$ cat src/rtl/multisim_poll_scheduler.sv
// Round-robin scheduler that shares a single poll slot among NUM_CHANNELS clients,
// with a per-channel adaptive backoff that grows on empty polls and resets on hits.
module multisim_poll_scheduler #(
  parameter int NUM_CHANNELS       = 4,
  parameter int DELAY_WIDTH        = 16,
  parameter int DELAY_ACTIVE       = 0,
  parameter int DELAY_INACTIVE_MIN = 1,
  parameter int DELAY_INACTIVE_MAX = 1000,
  parameter int IDX_W              = $clog2(NUM_CHANNELS)
) (
  input  logic                    clk,
  input  logic                    rst_n,
  input  logic [NUM_CHANNELS-1:0] chan_req,
  output logic                    poll_vld,
  output logic [IDX_W-1:0]        poll_idx,
  input  logic                    poll_rdy,
  input  logic                    resp_vld,
  input  logic                    resp_hit,
  output logic [NUM_CHANNELS-1:0] chan_grant,
  output logic                    busy,
  output logic                    resp_err
);

  typedef enum logic [1:0] {
    S_IDLE,
    S_ISSUE,
    S_WAIT
  } state_t;

  state_t r_state;
  state_t w_state_next;

  logic [IDX_W-1:0] r_rr_ptr;
  logic [IDX_W-1:0] r_poll_idx;
  logic             r_poll_vld;
  logic             r_resp_err;

  logic [NUM_CHANNELS-1:0]                  w_elig;
  logic [NUM_CHANNELS-1:0][DELAY_WIDTH-1:0] w_last;
  logic                                     w_any_elig;
  logic [IDX_W-1:0]                         w_sel;
  logic                                     w_resp_done;
  logic [DELAY_WIDTH:0]                     w_dbl;
  logic [DELAY_WIDTH-1:0]                   w_prev;
  logic [DELAY_WIDTH-1:0]                   w_new_delay;

  function automatic logic [IDX_W-1:0] wrap_add(input logic [IDX_W-1:0] base, input int off);
    int s;
    s = int'(base) + off;
    if (s >= NUM_CHANNELS) s = s - NUM_CHANNELS;
    return IDX_W'(s);
  endfunction

  // Scan downward so the lowest offset from rr_ptr wins.
  always_comb begin
    w_sel      = r_rr_ptr;
    w_any_elig = 1'b0;
    for (int k = NUM_CHANNELS - 1; k >= 0; k--) begin
      if (w_elig[wrap_add(r_rr_ptr, k)]) begin
        w_sel      = wrap_add(r_rr_ptr, k);
        w_any_elig = 1'b1;
      end
    end
  end

  assign w_resp_done = (r_state == S_WAIT) && resp_vld;

  // Doubling at one extra bit so a large prev clamps instead of wrapping.
  assign w_prev = w_last[r_poll_idx];
  assign w_dbl  = {w_prev, 1'b0};

  always_comb begin
    w_new_delay = w_dbl[DELAY_WIDTH-1:0];
    if (resp_hit) begin
      w_new_delay = DELAY_WIDTH'(DELAY_ACTIVE);
    end else if (w_prev == '0) begin
      w_new_delay = DELAY_WIDTH'(DELAY_INACTIVE_MIN);
    end else if (w_dbl > (DELAY_WIDTH+1)'(DELAY_INACTIVE_MAX)) begin
      w_new_delay = DELAY_WIDTH'(DELAY_INACTIVE_MAX);
    end
  end

  always_comb begin
    w_state_next = r_state;
    case (r_state)
      S_IDLE:  if (w_any_elig) w_state_next = S_ISSUE;
      S_ISSUE: if (poll_rdy)   w_state_next = S_WAIT;
      S_WAIT:  if (resp_vld)   w_state_next = S_IDLE;
      default: w_state_next = S_IDLE;
    endcase
  end

  always_ff @(posedge clk or negedge rst_n) begin
    if (!rst_n) begin
      r_state    <= S_IDLE;
      r_poll_vld <= 1'b0;
      r_poll_idx <= '0;
      r_rr_ptr   <= '0;
      r_resp_err <= 1'b0;
    end else begin
      r_state <= w_state_next;
      if ((r_state == S_IDLE) && w_any_elig) begin
        r_poll_vld <= 1'b1;
        r_poll_idx <= w_sel;
      end else if ((r_state == S_ISSUE) && poll_rdy) begin
        r_poll_vld <= 1'b0;
      end
      if (w_resp_done) r_rr_ptr <= wrap_add(r_poll_idx, 1);
      if (resp_vld && (r_state != S_WAIT)) r_resp_err <= 1'b1;
    end
  end

  for (genvar gi = 0; gi < NUM_CHANNELS; gi++) begin : g_chan
    logic [DELAY_WIDTH-1:0] r_cnt;
    logic [DELAY_WIDTH-1:0] r_last;
    logic                   w_mine;
    logic                   w_load;

    assign w_mine = (r_poll_idx == IDX_W'(gi));
    assign w_load = w_resp_done && w_mine;

    // The channel owning the outstanding poll keeps its counter frozen.
    always_ff @(posedge clk or negedge rst_n) begin
      if (!rst_n) begin
        r_cnt  <= '0;
        r_last <= '0;
      end else if (w_load) begin
        r_cnt  <= w_new_delay;
        r_last <= w_new_delay;
      end else if (!((r_state != S_IDLE) && w_mine) && (r_cnt != '0)) begin
        r_cnt <= r_cnt - 1'b1;
      end
    end

    assign w_elig[gi]     = chan_req[gi] && (r_cnt == '0);
    assign w_last[gi]     = r_last;
    assign chan_grant[gi] = w_load;
  end

  assign poll_vld = r_poll_vld;
  assign poll_idx = r_poll_idx;
  assign busy     = (r_state != S_IDLE);
  assign resp_err = r_resp_err;

endmodule
$ cat config.mk
export PLATFORM = asap7
export DESIGN_NAME = multisim_poll_scheduler
export DESIGN_NICKNAME = d
export VERILOG_FILES = /design/src/rtl/multisim_poll_scheduler.sv
export SDC_FILE = /design/constraint.sdc
export NUM_CORES = 1
export LEC_CHECK = 0
export BUFFER_PORTS_ARGS = -buffer_cell BUFx3_ASAP7_75t_R
export CAP_MARGIN = 20
export CORE_MARGIN = 1
export CORE_UTILIZATION = 43
export CORNER = TC
export DETAILED_ROUTE_END_ITERATION = 10
export PLACE_DENSITY = 0.63
export SETUP_SLACK_MARGIN = 20.0
export SLEW_MARGIN = 20
export SYNTH_ARGS = -nofsm -noshare
export SYNTH_HDL_FRONTEND = slang
export SYNTH_SLANG_ARGS = --single-unit
$ cat constraint.sdc
# times in ps, capacitances in fF
create_clock -name clk -period 565 [get_ports clk]
set_input_delay 0 -clock clk [delete_from_list [all_inputs] [get_ports clk]]
set_output_delay 0 -clock clk [all_outputs]
set_load 2 [all_outputs]
* Yosys cells after proc, flatten, opt, wreduce, memory -nomap -nowiden
Index checks and enable logic that the tools add are counted.
** Operators by class
- Add/subtract/negate cells :: 13
- Equality and inequality tests :: 9
- Multiplexer cells :: 40
- Divide/modulo/power cells :: 0
- Reduce and logical (&&, ||, !) cells :: 42
- Order comparisons :: 11
- Multiply operators :: 0
- Bitwise operators :: 0
- Shift-type cells :: 0
** Operator list (count)
- $mux 16 :: 12
- $logic_not 16->1 :: 5
- $reduce_bool 16->1 :: 4
- $sub 16x1->16 const B :: 4
- $bmux 16 s2 :: 1
- $mux 2 :: 12
- $logic_and 1x1->1 :: 20
- $gt 17x10->1 const B :: 1
- $lt 2x3->1 const B :: 5
- $ge 3x3->1 const B :: 4
- $reduce_bool 2->1 :: 6
- $mux 1 :: 10
- $sub 2x1->2 const B :: 5
- $bmux 1 s2 :: 4
- $ne 2x2->1 const B :: 4
- $add 2x1->3 const B :: 2
- $add 2x2->3 const B :: 2
- $eq 2x2->1 const B :: 3
- $pmux 2 s3 :: 1
- $eq 2x1->1 const B :: 2
- $logic_not 1->1 :: 4
- $logic_not 2->1 :: 2
- $ge 2x3->1 const B :: 1
- $reduce_and 3->1 :: 1
** Storage, ports and cells
- Latch bits :: 0
- Register bits after elaboration :: 136
- Bits in read-only memories :: 0
- Input bits :: 9
- RAM bits :: 0
- Memories :: 0
- Output and inout port bits :: 9

* Longest topological paths before layout
Gate-level depths: netlist of run 1.
- Word-level depth :: 11
- Gate-level depth with buffers :: 10

* Least setup slack after synthesis of run 1
Ideal clock, no wire load.
- Path kind :: register to register
- Start :: reg r_poll_idx[1], in the netlist poll_idx[1]
- End :: reg g_chan[2].r_cnt[0]
- Stages on the path, launching flop included :: 8
- Path slack :: 240.6 ps
- Data arrival time :: 303.8 ps
- Clock period less this slack :: 324.4 ps
- Buffers on the path :: 1
- Setup time :: 20.6 ps
- Required time :: 544.4 ps
- Cell sequence :: DFFASRHQNx1 > INVx2 > BUFx3 > OA211x2 > OR4x1 > OR5x1 > NOR2x2 > AO221x2
** Between the ends
- Longest elaborated chain between the ends :: 6
** Ends and longest elaborated chain
- start: declaration :: line 34 : logic [IDX_W-1:0] r_poll_idx;
- start signal: assignment :: line 104 : r_poll_idx <= w_sel;
- $bmux 16 s2 :: line 69 : assign w_prev = w_last[r_poll_idx];
- $mux 16 (not written as such) :: line 69
- $logic_not 16->1 :: line 76 : end else if (w_prev == '0) begin
- $mux 16 :: line 76
- $mux 16 :: line 74 : if (resp_hit) begin
- $mux 16 :: line 127 : end else if (w_load) begin
- end signal: assignment :: line 128 : r_cnt <= w_new_delay;
- end signal: assignment :: line 131 : r_cnt <= r_cnt - 1'b1;
- end: declaration :: line 114 : logic [DELAY_WIDTH-1:0] r_cnt;
Parallel ways exist; a longest one is shown, timed or not. The select of a mux whose other input is x is not followed.
A chain may end at the register's enable or synchronous reset.

* Worst setup path after layout of run 1
- Start :: reg r_state[1]
- End :: out chan_grant[0]
** Between the ends
- Longest elaborated chain between the ends :: 3
** Ends and longest elaborated chain
- start: declaration :: line 30 : state_t r_state;
- start signal: assignment :: line 101 : r_state <= w_state_next;
- $eq 2x2->1 :: line 66 : assign w_resp_done = (r_state == S_WAIT) && resp_vld;
- $logic_and 1x1->1 :: line 66
- $logic_and 1x1->1 :: line 120 : assign w_load = w_resp_done && w_mine;
- end: declaration :: line 19 : output logic [NUM_CHANNELS-1:0] chan_grant,
Every way passes these cells.

==> results of run 1 <==
[worst reg2reg max path, stage by stage (launching register included)]
cell and delay [ps]:
DFFASRHQNx1_ASAP7_75t_R 77, INVx1_ASAP7_75t_R 18, OR3x1_ASAP7_75t_R 44, OR3x1_ASAP7_75t_R 72, INVx1_ASAP7_75t_R 104, NOR2x1_ASAP7_75t_R 47, AO22x1_ASAP7_75t_R 35, AO21x1_ASAP7_75t_R 23
[registers in the layout, indices dropped and copies added (netlist names)]
name / flops
poll_vld: 1
r_state: 2
g_chan.r_last: 40
poll_idx: 2
r_rr_ptr: 2
g_chan.r_cnt: 64
resp_err: 1
[timing repair]
item                      4_1_cts  5_1_grt
hold buffers                   24        1
setup buffers                   0        0
hold endpoints to repair       79        8
[power breakdown]
part / total (mW) / internal (mW) / leakage (nW) / switching, mW
clock network: 0.145 / 0.0674 / 2.79 / 0.0773
logic: 0.293 / 0.147 / 57.8 / 0.146
registers: 0.307 / 0.251 / 18.7 / 0.0556
[metrics by stage]
step,instance area (µm²),setup slack (ps)
after floorplan,98.2,241
after global placement,100,157
after detailed placement,100,150
after CTS,104,118
after global routing,104,96.7
final,104,120
[routing by layer]
layer | global-route usage [%] | part of all wire, %
M7 | 0 | 0
M4 | 1.60 | 9.4
M5 | 2.26 | 2.0
M2 | 21.5 | 39
M6 | 0 | 0
M3 | 17.0 | 49
[path summary, 6_finish.rpt]
check                      slack [ps]  cells past startpoint                               to
min reg2reg                        56                      1             resp_err$_DFFE_PN0P_
min                                 4                      5          poll_idx[1]$_DFFE_PN0P_
max reg2reg                       141                      7   g_chan[2].r_cnt[2]$_DFFE_PN0P_
max                               120                      6                    chan_grant[0]
min in group asynchronous          13                      6  g_chan[2].r_cnt[12]$_DFFE_PN0P_
max in group asynchronous         500                      6  g_chan[0].r_last[4]$_DFFE_PN0P_
[placed cells by master (no fill, tap or decap), types with 3 or more instances in the layout]
| cell | count |
|---|---|
| AO221x1_ASAP7_75t_R | 14 |
| BUFx3_ASAP7_75t_R | 24 |
| NOR2x1_ASAP7_75t_R | 32 |
| OAI21x1_ASAP7_75t_R | 12 |
| AO32x1_ASAP7_75t_R | 8 |
| AND3x1_ASAP7_75t_R | 41 |
| XNOR2x2_ASAP7_75t_R | 26 |
| AOI21x1_ASAP7_75t_R | 11 |
| BUFx10_ASAP7_75t_R | 5 |
| NAND3x1_ASAP7_75t_R | 5 |
| DFFASRHQNx1_ASAP7_75t_R | 112 |
| BUFx2_ASAP7_75t_R | 24 |
| AND4x2_ASAP7_75t_R | 3 |
| OR3x1_ASAP7_75t_R | 16 |
| AO21x1_ASAP7_75t_R | 61 |
| INVx1_ASAP7_75t_R | 52 |
| TIEHIx1_ASAP7_75t_R | 112 |
| OR4x1_ASAP7_75t_R | 6 |
| AND4x1_ASAP7_75t_R | 20 |
| OR2x2_ASAP7_75t_R | 8 |
| OA21x2_ASAP7_75t_R | 17 |
| NAND2x1_ASAP7_75t_R | 39 |
| AO22x1_ASAP7_75t_R | 5 |
| AND2x2_ASAP7_75t_R | 49 |
| BUFx4_ASAP7_75t_R | 9 |
| AND5x1_ASAP7_75t_R | 11 |
| AOI211x1_ASAP7_75t_R | 7 |
| OA211x2_ASAP7_75t_R | 20 |
[kinds of logic (layout without fill, tap and decap cells)]
group	after synthesis	in the layout	share of synthesized area (%)
XOR/XNOR	29	29	5.00
AND/OR/NAND/NOR	238	238	24.2
flip-flops	112	112	45.5
other	1	112	0.0469
AO/OA/AOI/OAI	163	163	19.5
buffers and inverters	86	120	5.81
[final cells by class]
class | count | area (µm²)
fillers | 1096 | 110
multi-input cells | 430 | 45.4
clock buffers | 14 | 1.94
inverters | 55 | 2.48
tie cells | 112 | 4.90
repair buffers | 49 | 4.02
clock inverters | 2 | 0.160
well taps | 108 | 3.15
flip-flops and latches | 112 | 42.5
==> run_results.csv, run 1 <==
group,metric,value,unit
outcome,outcome,"finished clean",
layout,final_net_count,778,
drt,violation_count_after_the_first_detailed_routing_iteration,254,
clock_network,cts_tree,"done",
synth,dominantRegCellSynth,"DFFASRHQNx1_ASAP7_75t_R",
power_and_ir_drop,p_per_area,7120,nW/µm²
floorplanning,die_h,16.7,µm
clock_network,clkTransAtPathRegs,31,ps
power_and_ir_drop,vdd_drop_max,2290,µV
clock_network,cell_chosen_for_the_clock_root,"BUFx4_ASAP7_75t_R",
timing,maxSlewHeadroom,44.0,%
timing,least_margin_pin_slew,179,ps
setup_path,arrival_time_worst_endpoint,445,ps
global_route,global_route.usage.total,8.64,%
drt,drc,0,
timing,final.setup.tns,0,ps
floorplanning,floorplan.die.width,16.7,µm
synth,postSynthRegisterBits,112,
setup_path,critical_path.top_delay_family,"buffers and inverters",
setup_path,startpoint_type,"flip-flop",
drt,wl_per_cell,2.20,µm
setup_path,cp_cell_sequence,"INVx1 -> AND3x1 -> NAND2x1 -> INVx1 -> BUFx3 -> BUFx3",
drt,detailroute.wirelength.m3,956,µm
clock_network,cts_buffers,9,
synth,post_synth.cell_area_avg,0.148,µm²
placed_design,numPortBuffers,17,
timing,fin_hold_ws,4.14,ps
min_path,origin_of_the_worst_min_delay_path,"chan_req[1]",
synth,ys_seq_area_share,45.5,%
drt,drt-total-wl,1940,µm
setup_path,critical_path.slowest_cell,"NAND2x1_ASAP7_75t_R",
placed_design,hpwlAfterDp,1360,µm
layout,drive_above_1_share,26.1,%
synth,ys_top_cells_by_area,"DFFASRHQNx1_ASAP7_75t_R, AO21x1_ASAP7_75t_R, AND2x2_ASAP7_75t_R, XNOR2x2_ASAP7_75t_R, AND3x1_ASAP7_75t_R",
synth,post-synth-top-count-cell,"DFFASRHQNx1_ASAP7_75t_R",
synth,post_synth_instance_area,93.3,µm²
drt,detailroute.via_count,6602,
synth,yosys_warnings,1,
drt,routedLengthm2,764,µm
setup_path,timing.critical_path.required,565,ps
timing,max_freq,2250,MHz
placed_design,routabilityCongestion,0.550,
timing,rsz0062_at_grt,"false",
power_and_ir_drop,total_power,0.744,mW
synth,post_synth_inst_count,629,
layout,syn_to_final_growth,12.0,%
clock_network,cts_sinks,112,
clock_network,clock_latency,69,ps
floorplanning,start_util,43.6,%
min_path,hold_path_class,"in2reg",
setup_path,crit_buf_inv,4,
setup_path,critical_path.startpoint,"r_state[1]$_DFFE_PN0P_",
layout,layout.cells.non_filler,882,
setup_path,critical_path_max_stage_delay,85,ps
floorplanning,core_region_area,214,µm²
setup_path,worstReg2RegStart,"r_state[0]$_DFFE_PN0P_",
drt,antenna_left,0,
global_route,grt_remaining_overflow,0,
floorplanning,floorplan.rows,54,
drt,route.detailed.vias_per_inst,7.49,
global_route,grt_first_pass_wirelength,3110,µm
synth,postSynth.asyncResetShare,100,%
timing,layout_min_cycle_time,445,ps
setup_path,worstSetupPathType,"reg2out",
layout,fin_util,48.8,%
drt,drt_pre_antenna_iters,4,
synth,commonest_cells_post_synth,"DFFASRHQNx1_ASAP7_75t_R, AO21x1_ASAP7_75t_R, INVx1_ASAP7_75t_R",
drt,m4WireLength,183,µm
synth,post_synth_num_cell_types,43,
floorplanning,boundaryPins,18,
floorplanning,dieArea,280,µm²
timing,setup_viol,0,
setup_path,cp-end-kind,"output port",
timing,hold_viol_final,0,
global_route,first_global_vias,5938,
job,drv.max_cap_violation_count,0,
clock_network,cts_max_path_buffers,2,
timing,max_slew_vio_count,0,
synth,yosys.area.top_type,"DFFASRHQNx1_ASAP7_75t_R",
placed_design,placed_cells,841,
synth,synth.top_cell.area_share,45.5,%
setup_path,cp_max_fo,20,
timing,period_share,78.7,%
global_route,largest_net_degree_at_the_start_of_global_routing,70,
timing,fin_worst_skew,5.42,ps
layout,num_antenna_cells,0,
power_and_ir_drop,leakagePower,79.2,nW
clock_network,h-tree-depth,3,
No activity file was read; power rests on OpenSTA's default activity.
==> run 2, diff against run 1 <==
--- a/config.mk
+++ b/config.mk
@@ -11,7 +11,7 @@
 export CORE_UTILIZATION = 43
 export CORNER = TC
 export DETAILED_ROUTE_END_ITERATION = 10
-export PLACE_DENSITY = 0.63
+export PLACE_DENSITY = 0.65
 export SETUP_SLACK_MARGIN = 20.0
 export SLEW_MARGIN = 20
 export SYNTH_ARGS = -nofsm -noshare
==> constraint.sdc (replaced) <==
# times in ps, capacitances in fF
create_clock -name clk -period 370 [get_ports clk]
set_input_delay 0 -clock clk [delete_from_list [all_inputs] [get_ports clk]]
set_output_delay 0 -clock clk [all_outputs]
set_load 2 [all_outputs]
==> run 2 against run 1 <==
  * Global-route usage about the same
  * Clock skew increased by 0.42 ps
  * Sequential power increased by 51%
  * Largest cell class unchanged
  * First-iteration DRC count decreased by 38%
  * Sequential share of layout area decreased by 0.44 points
  * Wire length increased by 1.7%
  * Die area unchanged
  * Non-clock buffer count increased by 14
  * Clock-buffer cell count decreased by 2
  * Combinational power increased by 58%
  * Via count decreased by 0.18%
==> run_results.csv, run 2 (synthesis results as in run 1) <==
group,metric,value,unit
global_route,grt_first_pass_wirelength,3100,µm
timing,final_critical_path_setup_slack,28.1,ps
power_and_ir_drop,p_per_area,10600,nW/µm²
min_path,hold_path_class,"in2async",
drt,antenna_left,0,
setup_path,worstSetupPathType,"reg2reg",
floorplanning,floorplan.die.width,16.7,µm
layout,final_net_count,792,
drt,drt-total-wl,1980,µm
drt,route.detailed.vias_per_inst,7.36,
layout,layout.filler_cells,1115,
timing,fin_worst_skew,5.85,ps
clock_network,cts_buffers,9,
global_route,first_global_vias,5984,
job,drv.max_cap_violation_count,0,
global_route,use_m4,1.38,%
layout,largest_register_ffs,64,
global_route,grt_remaining_overflow,0,
setup_path,arrival_time_worst_endpoint,392,ps
drt,wl_per_cell,2.21,µm
timing,least_margin_pin_slew,207,ps
timing,setup_viol,0,
drt,drt_pre_antenna_iters,3,
clock_network,clkTransAtPathRegs,31,ps
layout,drive_above_1_share,27.8,%
drt,detailroute.via_count,6590,
setup_path,startpoint_type,"flip-flop",
global_route,global_route.usage.total,8.62,%
floorplanning,boundaryPins,18,
outcome,outcome,"finished clean",
placed_design,routabilityCongestion,0.578,
clock_network,cts_max_path_buffers,2,
timing,final.setup.tns,0,ps
layout,num_antenna_cells,0,
setup_path,cp_max_fo,37,
clock_network,cell_chosen_for_the_clock_root,"BUFx4_ASAP7_75t_R",
power_and_ir_drop,vdd_drop_max,3220,µV
drt,drc,0,
timing,maxSlewHeadroom,35.2,%
placed_design,pre_cts_ws,32.3,ps
floorplanning,core_region_area,214,µm²
floorplanning,die_h,16.7,µm
timing,period_share,92.4,%
clock_network,h-tree-depth,3,
clock_network,cts_tree,"done",
setup_path,timing.critical_path.required,420,ps
timing,layout_min_cycle_time,342,ps
drt,violation_count_after_the_first_detailed_routing_iteration,158,
layout,layout.cells.most_common_list,"DFFASRHQNx1_ASAP7_75t_R, TIEHIx1_ASAP7_75t_R, AO21x1_ASAP7_75t_R, INVx1_ASAP7_75t_R, AND2x2_ASAP7_75t_R",
layout,max_flop_register,"g_chan.r_cnt",
timing,max_freq,2930,MHz
power_and_ir_drop,leakagePower,82.1,nW
floorplanning,floorplan.rows,54,
timing,max_slew_vio_count,0,
layout,syn_to_final_growth,13.2,%
floorplanning,dieArea,280,µm²
global_route,globalRoutem2Util,21.1,%
timing,hold_viol_final,0,
global_route,use_m3,17.8,%
global_route,largest_net_degree_at_the_start_of_global_routing,79,
clock_network,cts_sinks,112,
global_route,layer_carrying_the_most_global_route_usage,"M2",
placed_design,numPortBuffers,17,
layout,biggestRegsByFlops,"g_chan.r_cnt x64, g_chan.r_last x40",
floorplanning,start_util,43.6,%
clock_network,clock_latency,69,ps
setup_path,cp-end-kind,"flip-flop",
timing,rsz0062_at_grt,"false",
placed_design,hpwlAfterDp,1410,µm
run 2: metal layers:
metal | up-vias | wire, µm | part of all wire [%]
M1 | 2411 | - | -
M2 | 3806 | 780 | 39
M3 | 351 | 1010 | 51
M4 | 22 | 164 | 8.3
M5 | 0 | 24 | 1.2
M6 | 0 | 0 | 0
M7 | - | 0 | 0
run 2: power by group:
part | total (mW) | internal [mW] | leakage (nW) | switching [mW]
logic | 0.463 | 0.231 | 61.2 | 0.231
clock network | 0.197 | 0.0784 | 2.22 | 0.118
registers | 0.463 | 0.383 | 18.7 | 0.0796
run 2: stage by stage:
| stage | power [mW] | utilization [%] | hold WS [ps] | std cells | instance area [µm²] |
|---|---|---|---|---|---|
| after floorplan | 0.859 | - | -21.2 | 740 | 98.2 |
| after global placement | 0.917 | 47.5 | 18.6 | 855 | 102 |
| after detailed placement | 0.923 | 47.5 | 18.6 | 855 | 102 |
| after CTS | 1.12 | 49.1 | 0.0938 | 892 | 105 |
| after global routing | 1.16 | 49.3 | 0.335 | 895 | 106 |
| final | 1.12 | 49.3 | 2.06 | 895 | 106 |
run 2: worst max-delay path, cell delays in order (launching register included):
cell and delay, ps:
DFFASRHQNx1_ASAP7_75t_R 69, BUFx10_ASAP7_75t_R 38, NAND2x1_ASAP7_75t_R 17, OA211x2_ASAP7_75t_R 33, OA222x2_ASAP7_75t_R 34, AND4x2_ASAP7_75t_R 45
OA21x2_ASAP7_75t_R 43, AO221x1_ASAP7_75t_R 34
run 2: cell type report:
class / instances / area [µm²] / share of cell area (%)
timing repair buffer: 63 / 5.44 / 5.15
inverter: 55 / 2.52 / 2.39
tap: 108 / 3.15 / 2.98
clock inverter: 3 / 0.292 / 0.276
clock buffer: 12 / 1.47 / 1.39
sequential: 112 / 42.5 / 40.2
multi-input combinational: 430 / 45.4 / 43.0
tie: 112 / 4.90 / 4.64
run 2: path summary, 6_finish.rpt:
check                      cells after the start  slack (ps)                        endpoint               startpoint
hold / removal                                 6           2  g_chan[2].r_cnt[6]$_DFFE_PN0P_                    rst_n
min in group clk                               5           4          r_state[1]$_DFFE_PN0P_                 poll_rdy
hold reg to reg                                1          54            resp_err$_DFFE_PN0P_     resp_err$_DFFE_PN0P_
setup / recovery                               7          28  g_chan[2].r_cnt[3]$_DFFE_PN0P_  poll_idx[0]$_DFFE_PN0P_
setup reg to reg                               7          28  g_chan[2].r_cnt[3]$_DFFE_PN0P_  poll_idx[0]$_DFFE_PN0P_
max in group asynchronous                      6         291  g_chan[2].r_cnt[2]$_DFFE_PN0P_                    rst_n
run 2: timing repair:
action                     CTS  global route
setup endpoints to repair    4            13
pin swaps                    0             2
hold endpoints to repair    45            10
hold buffers                22             1
setup buffers                0             2
resized for setup            4             3
==> run 3, diff against run 2 <==
--- a/config.mk
+++ b/config.mk
@@ -8,10 +8,10 @@
 export BUFFER_PORTS_ARGS = -buffer_cell BUFx3_ASAP7_75t_R
 export CAP_MARGIN = 20
 export CORE_MARGIN = 1
-export CORE_UTILIZATION = 43
+export CORE_UTILIZATION = 42
 export CORNER = TC
 export DETAILED_ROUTE_END_ITERATION = 10
-export PLACE_DENSITY = 0.65
+export PLACE_DENSITY = 0.64
 export SETUP_SLACK_MARGIN = 20.0
 export SLEW_MARGIN = 20
 export SYNTH_ARGS = -nofsm -noshare
==> run 3 against run 2 <==
  * Flip-flop and latch count unchanged
  * Die area up 2.1%
  * Combinational power down 1%
  * Core utilization down 0.55 points
  * Final area about the same
  * Global-route usage down 0.078 points
  * Maximum frequency down 0.30%
  * Hold slack better by 2.5 ps
  * Worst setup slack worse by 1.0 ps
  * Clock power down 5%
  * Via count up 1.3%
  * Clock skew up 0.84 ps
  * Largest cell class unchanged
  * Largest power group unchanged
==> run_results.csv, run 3 (synthesis results as in run 1) <==
group,metric,value,unit
outcome,outcome,"finished clean",
setup_path,startpoint_type,"flip-flop",
timing,max_slew_vio_count,0,
drt,antenna_left,0,
floorplanning,core_region_area,217,µm²
setup_path,timing.critical_path.required,421,ps
floorplanning,floorplan.rows,54,
drt,drt_pre_antenna_iters,4,
clock_network,cts_max_path_buffers,2,
min_path,hold_path_class,"in2async",
global_route,grt_first_pass_wirelength,3100,µm
setup_path,critical_path_max_stage_delay,68,ps
clock_network,clock_latency,70,ps
timing,hold_viol_final,0,
timing,final.setup.tns,0,ps
timing,rsz0062_at_grt,"true",
timing,least_margin_pin_slew,176,ps
power_and_ir_drop,vdd_drop_max,3070,µV
placed_design,routabilityCongestion,0.574,
timing,setup_viol,0,
floorplanning,dieArea,286,µm²
setup_path,critical_path.top_delay_family,"simple AND/OR/NAND/NOR gates",
drt,wl_per_cell,2.21,µm
clock_network,h-tree-depth,3,
setup_path,cp-end-kind,"flip-flop",
floorplanning,die_h,16.9,µm
setup_path,worstSetupPathType,"reg2reg",
layout,syn_to_final_growth,13.2,%
drt,violation_count_after_the_first_detailed_routing_iteration,160,
layout,layout.cells.most_common_list,"DFFASRHQNx1_ASAP7_75t_R, TIEHIx1_ASAP7_75t_R, AO21x1_ASAP7_75t_R, INVx1_ASAP7_75t_R, AND2x2_ASAP7_75t_R",
timing,layout_min_cycle_time,343,ps
layout,final_net_count,793,
timing,maxSlewHeadroom,45.1,%
placed_design,hpwlAfterDp,1400,µm
setup_path,critical_path.slowest_cell,"DFFASRHQNx1_ASAP7_75t_R",
setup_path,cp_cell_sequence,"BUFx6f -> NAND2x1 -> OA211x2 -> OR4x1 -> OR5x1 -> NOR2x2 -> AO221x2",
global_route,first_global_vias,6034,
clock_network,cell_chosen_for_the_clock_root,"BUFx4_ASAP7_75t_R",
drt,drc,0,
timing,period_share,92.7,%
drt,detailroute.via_count,6674,
clock_network,cts_sinks,112,
timing,max_freq,2920,MHz
clock_network,clkTransAtPathRegs,31,ps
global_route,largest_net_degree_at_the_start_of_global_routing,73,
layout,biggestRegsByFlops,"g_chan.r_cnt x64, g_chan.r_last x40",
drt,drt-total-wl,1980,µm
power_and_ir_drop,p_per_area,10500,nW/µm²
global_route,grt_remaining_overflow,0,
clock_network,cts_buffers,9,
layout,largest_register_ffs,64,
global_route,global_route.usage.total,8.54,%
layout,layout.filler_cells,1111,
setup_path,arrival_time_worst_endpoint,394,ps
clock_network,cts_tree,"done",
job,drv.max_cap_violation_count,0,
placed_design,numPortBuffers,17,
layout,drive_above_1_share,28.3,%
power_and_ir_drop,total_power,1.11,mW
drt,route.detailed.vias_per_inst,7.44,
setup_path,cp_max_fo,26,
floorplanning,floorplan.die.width,16.9,µm
setup_path,crit_buf_inv,1,
floorplanning,boundaryPins,18,
layout,num_antenna_cells,0,
power_and_ir_drop,leakagePower,82.1,nW
floorplanning,start_util,43.1,%
timing,fin_worst_skew,6.68,ps
layout,max_flop_register,"g_chan.r_cnt",
-- run 3: cell types whose count changed in the layout (fill, tap and decap cells not counted), sizes merged --
cell / change
BUF: +1
INV: +1
-- run 3: routing by layer --
metal  vias up  routed length (µm)  GRT usage [%]
M2        3821                 779           20.6
M3         410                1000           17.5
M6           0                   0              0
M5           0                  29           1.90
M4          29                 170           1.57
M7           -                   0              0
M1        2414                   -              -
-- run 3: worst paths after layout --
| check | startpoint | endpoint | slack, ps | cells past startpoint |
|---|---|---|---|---|
| min in group clk | poll_rdy | r_state[1]$_DFFE_PN0P_ | 5 | 5 |
| max in group asynchronous | rst_n | g_chan[3].r_cnt[8]$_DFFE_PN0P_ | 304 | 5 |
| max reg2reg | poll_idx[0]$_DFFE_PN0P_ | g_chan[1].r_cnt[0]$_DFFE_PN0P_ | 27 | 7 |
| min reg2reg | resp_err$_DFFE_PN0P_ | resp_err$_DFFE_PN0P_ | 54 | 1 |
| min | rst_n | g_chan[0].r_last[4]$_DFFE_PN0P_ | 5 | 5 |
| max | poll_idx[0]$_DFFE_PN0P_ | g_chan[1].r_cnt[0]$_DFFE_PN0P_ | 27 | 7 |
-- run 3: final cells by class --
class	count	area (µm²)	share of cell area, %
Multi-Input combinational cell	430	45.5	43.1
Sequential cell	112	42.5	40.2
Timing Repair Buffer	64	5.42	5.14
Tie cell	112	4.90	4.64
Tap cell	108	3.15	2.98
Inverter	55	2.52	2.39
Clock buffer	12	1.34	1.27
Clock inverter	4	0.335	0.318
-- run 3: through the flow --
stage | hold WS [ps] | instances | cell area, µm² | setup slack [ps] | util [%]
4_1_cts | 1.65 | 894 | 105 | 25.2 | 48.6
2_1_floorplan | -21.2 | 740 | 98.2 | 45.6 | -
3_5_place_dp | 24.3 | 854 | 102 | 31.2 | 47.0
5_1_grt | 0.994 | 897 | 106 | 12.4 | 48.8
3_3_place_gp | 24.1 | 854 | 102 | 35.8 | 47.0
6_report | 4.55 | 897 | 106 | 27.1 | 48.8
-- run 3: worst reg2reg max path: cells and delay by family, from the launching register on --
kind                   cells  stage delay (ps)
buffers and inverters      1               33
AO/OA/AOI/OAI              2               81
AND/OR/NAND/NOR            4              145
flip-flops                 1               68
-- run 3: timing repair --
action,4_1_cts,5_1_grt
pin swaps,0,1
endpoints found under the hold margin,49,0
endpoints found under the setup margin,3,14
hold buffers,24,0
setup buffers,0,3
gates resized for setup,3,3
-- run 3: power by group --
| part | leakage [nW] | switching, mW | total [mW] | internal (mW) |
|---|---|---|---|---|
| Sequential | 18.7 | 0.0794 | 0.462 | 0.383 |
| Combinational | 61.4 | 0.231 | 0.458 | 0.227 |
| Clock | 2.00 | 0.118 | 0.188 | 0.0700 |
| Total | 82.1 | 0.429 | 1.11 | 0.680 |
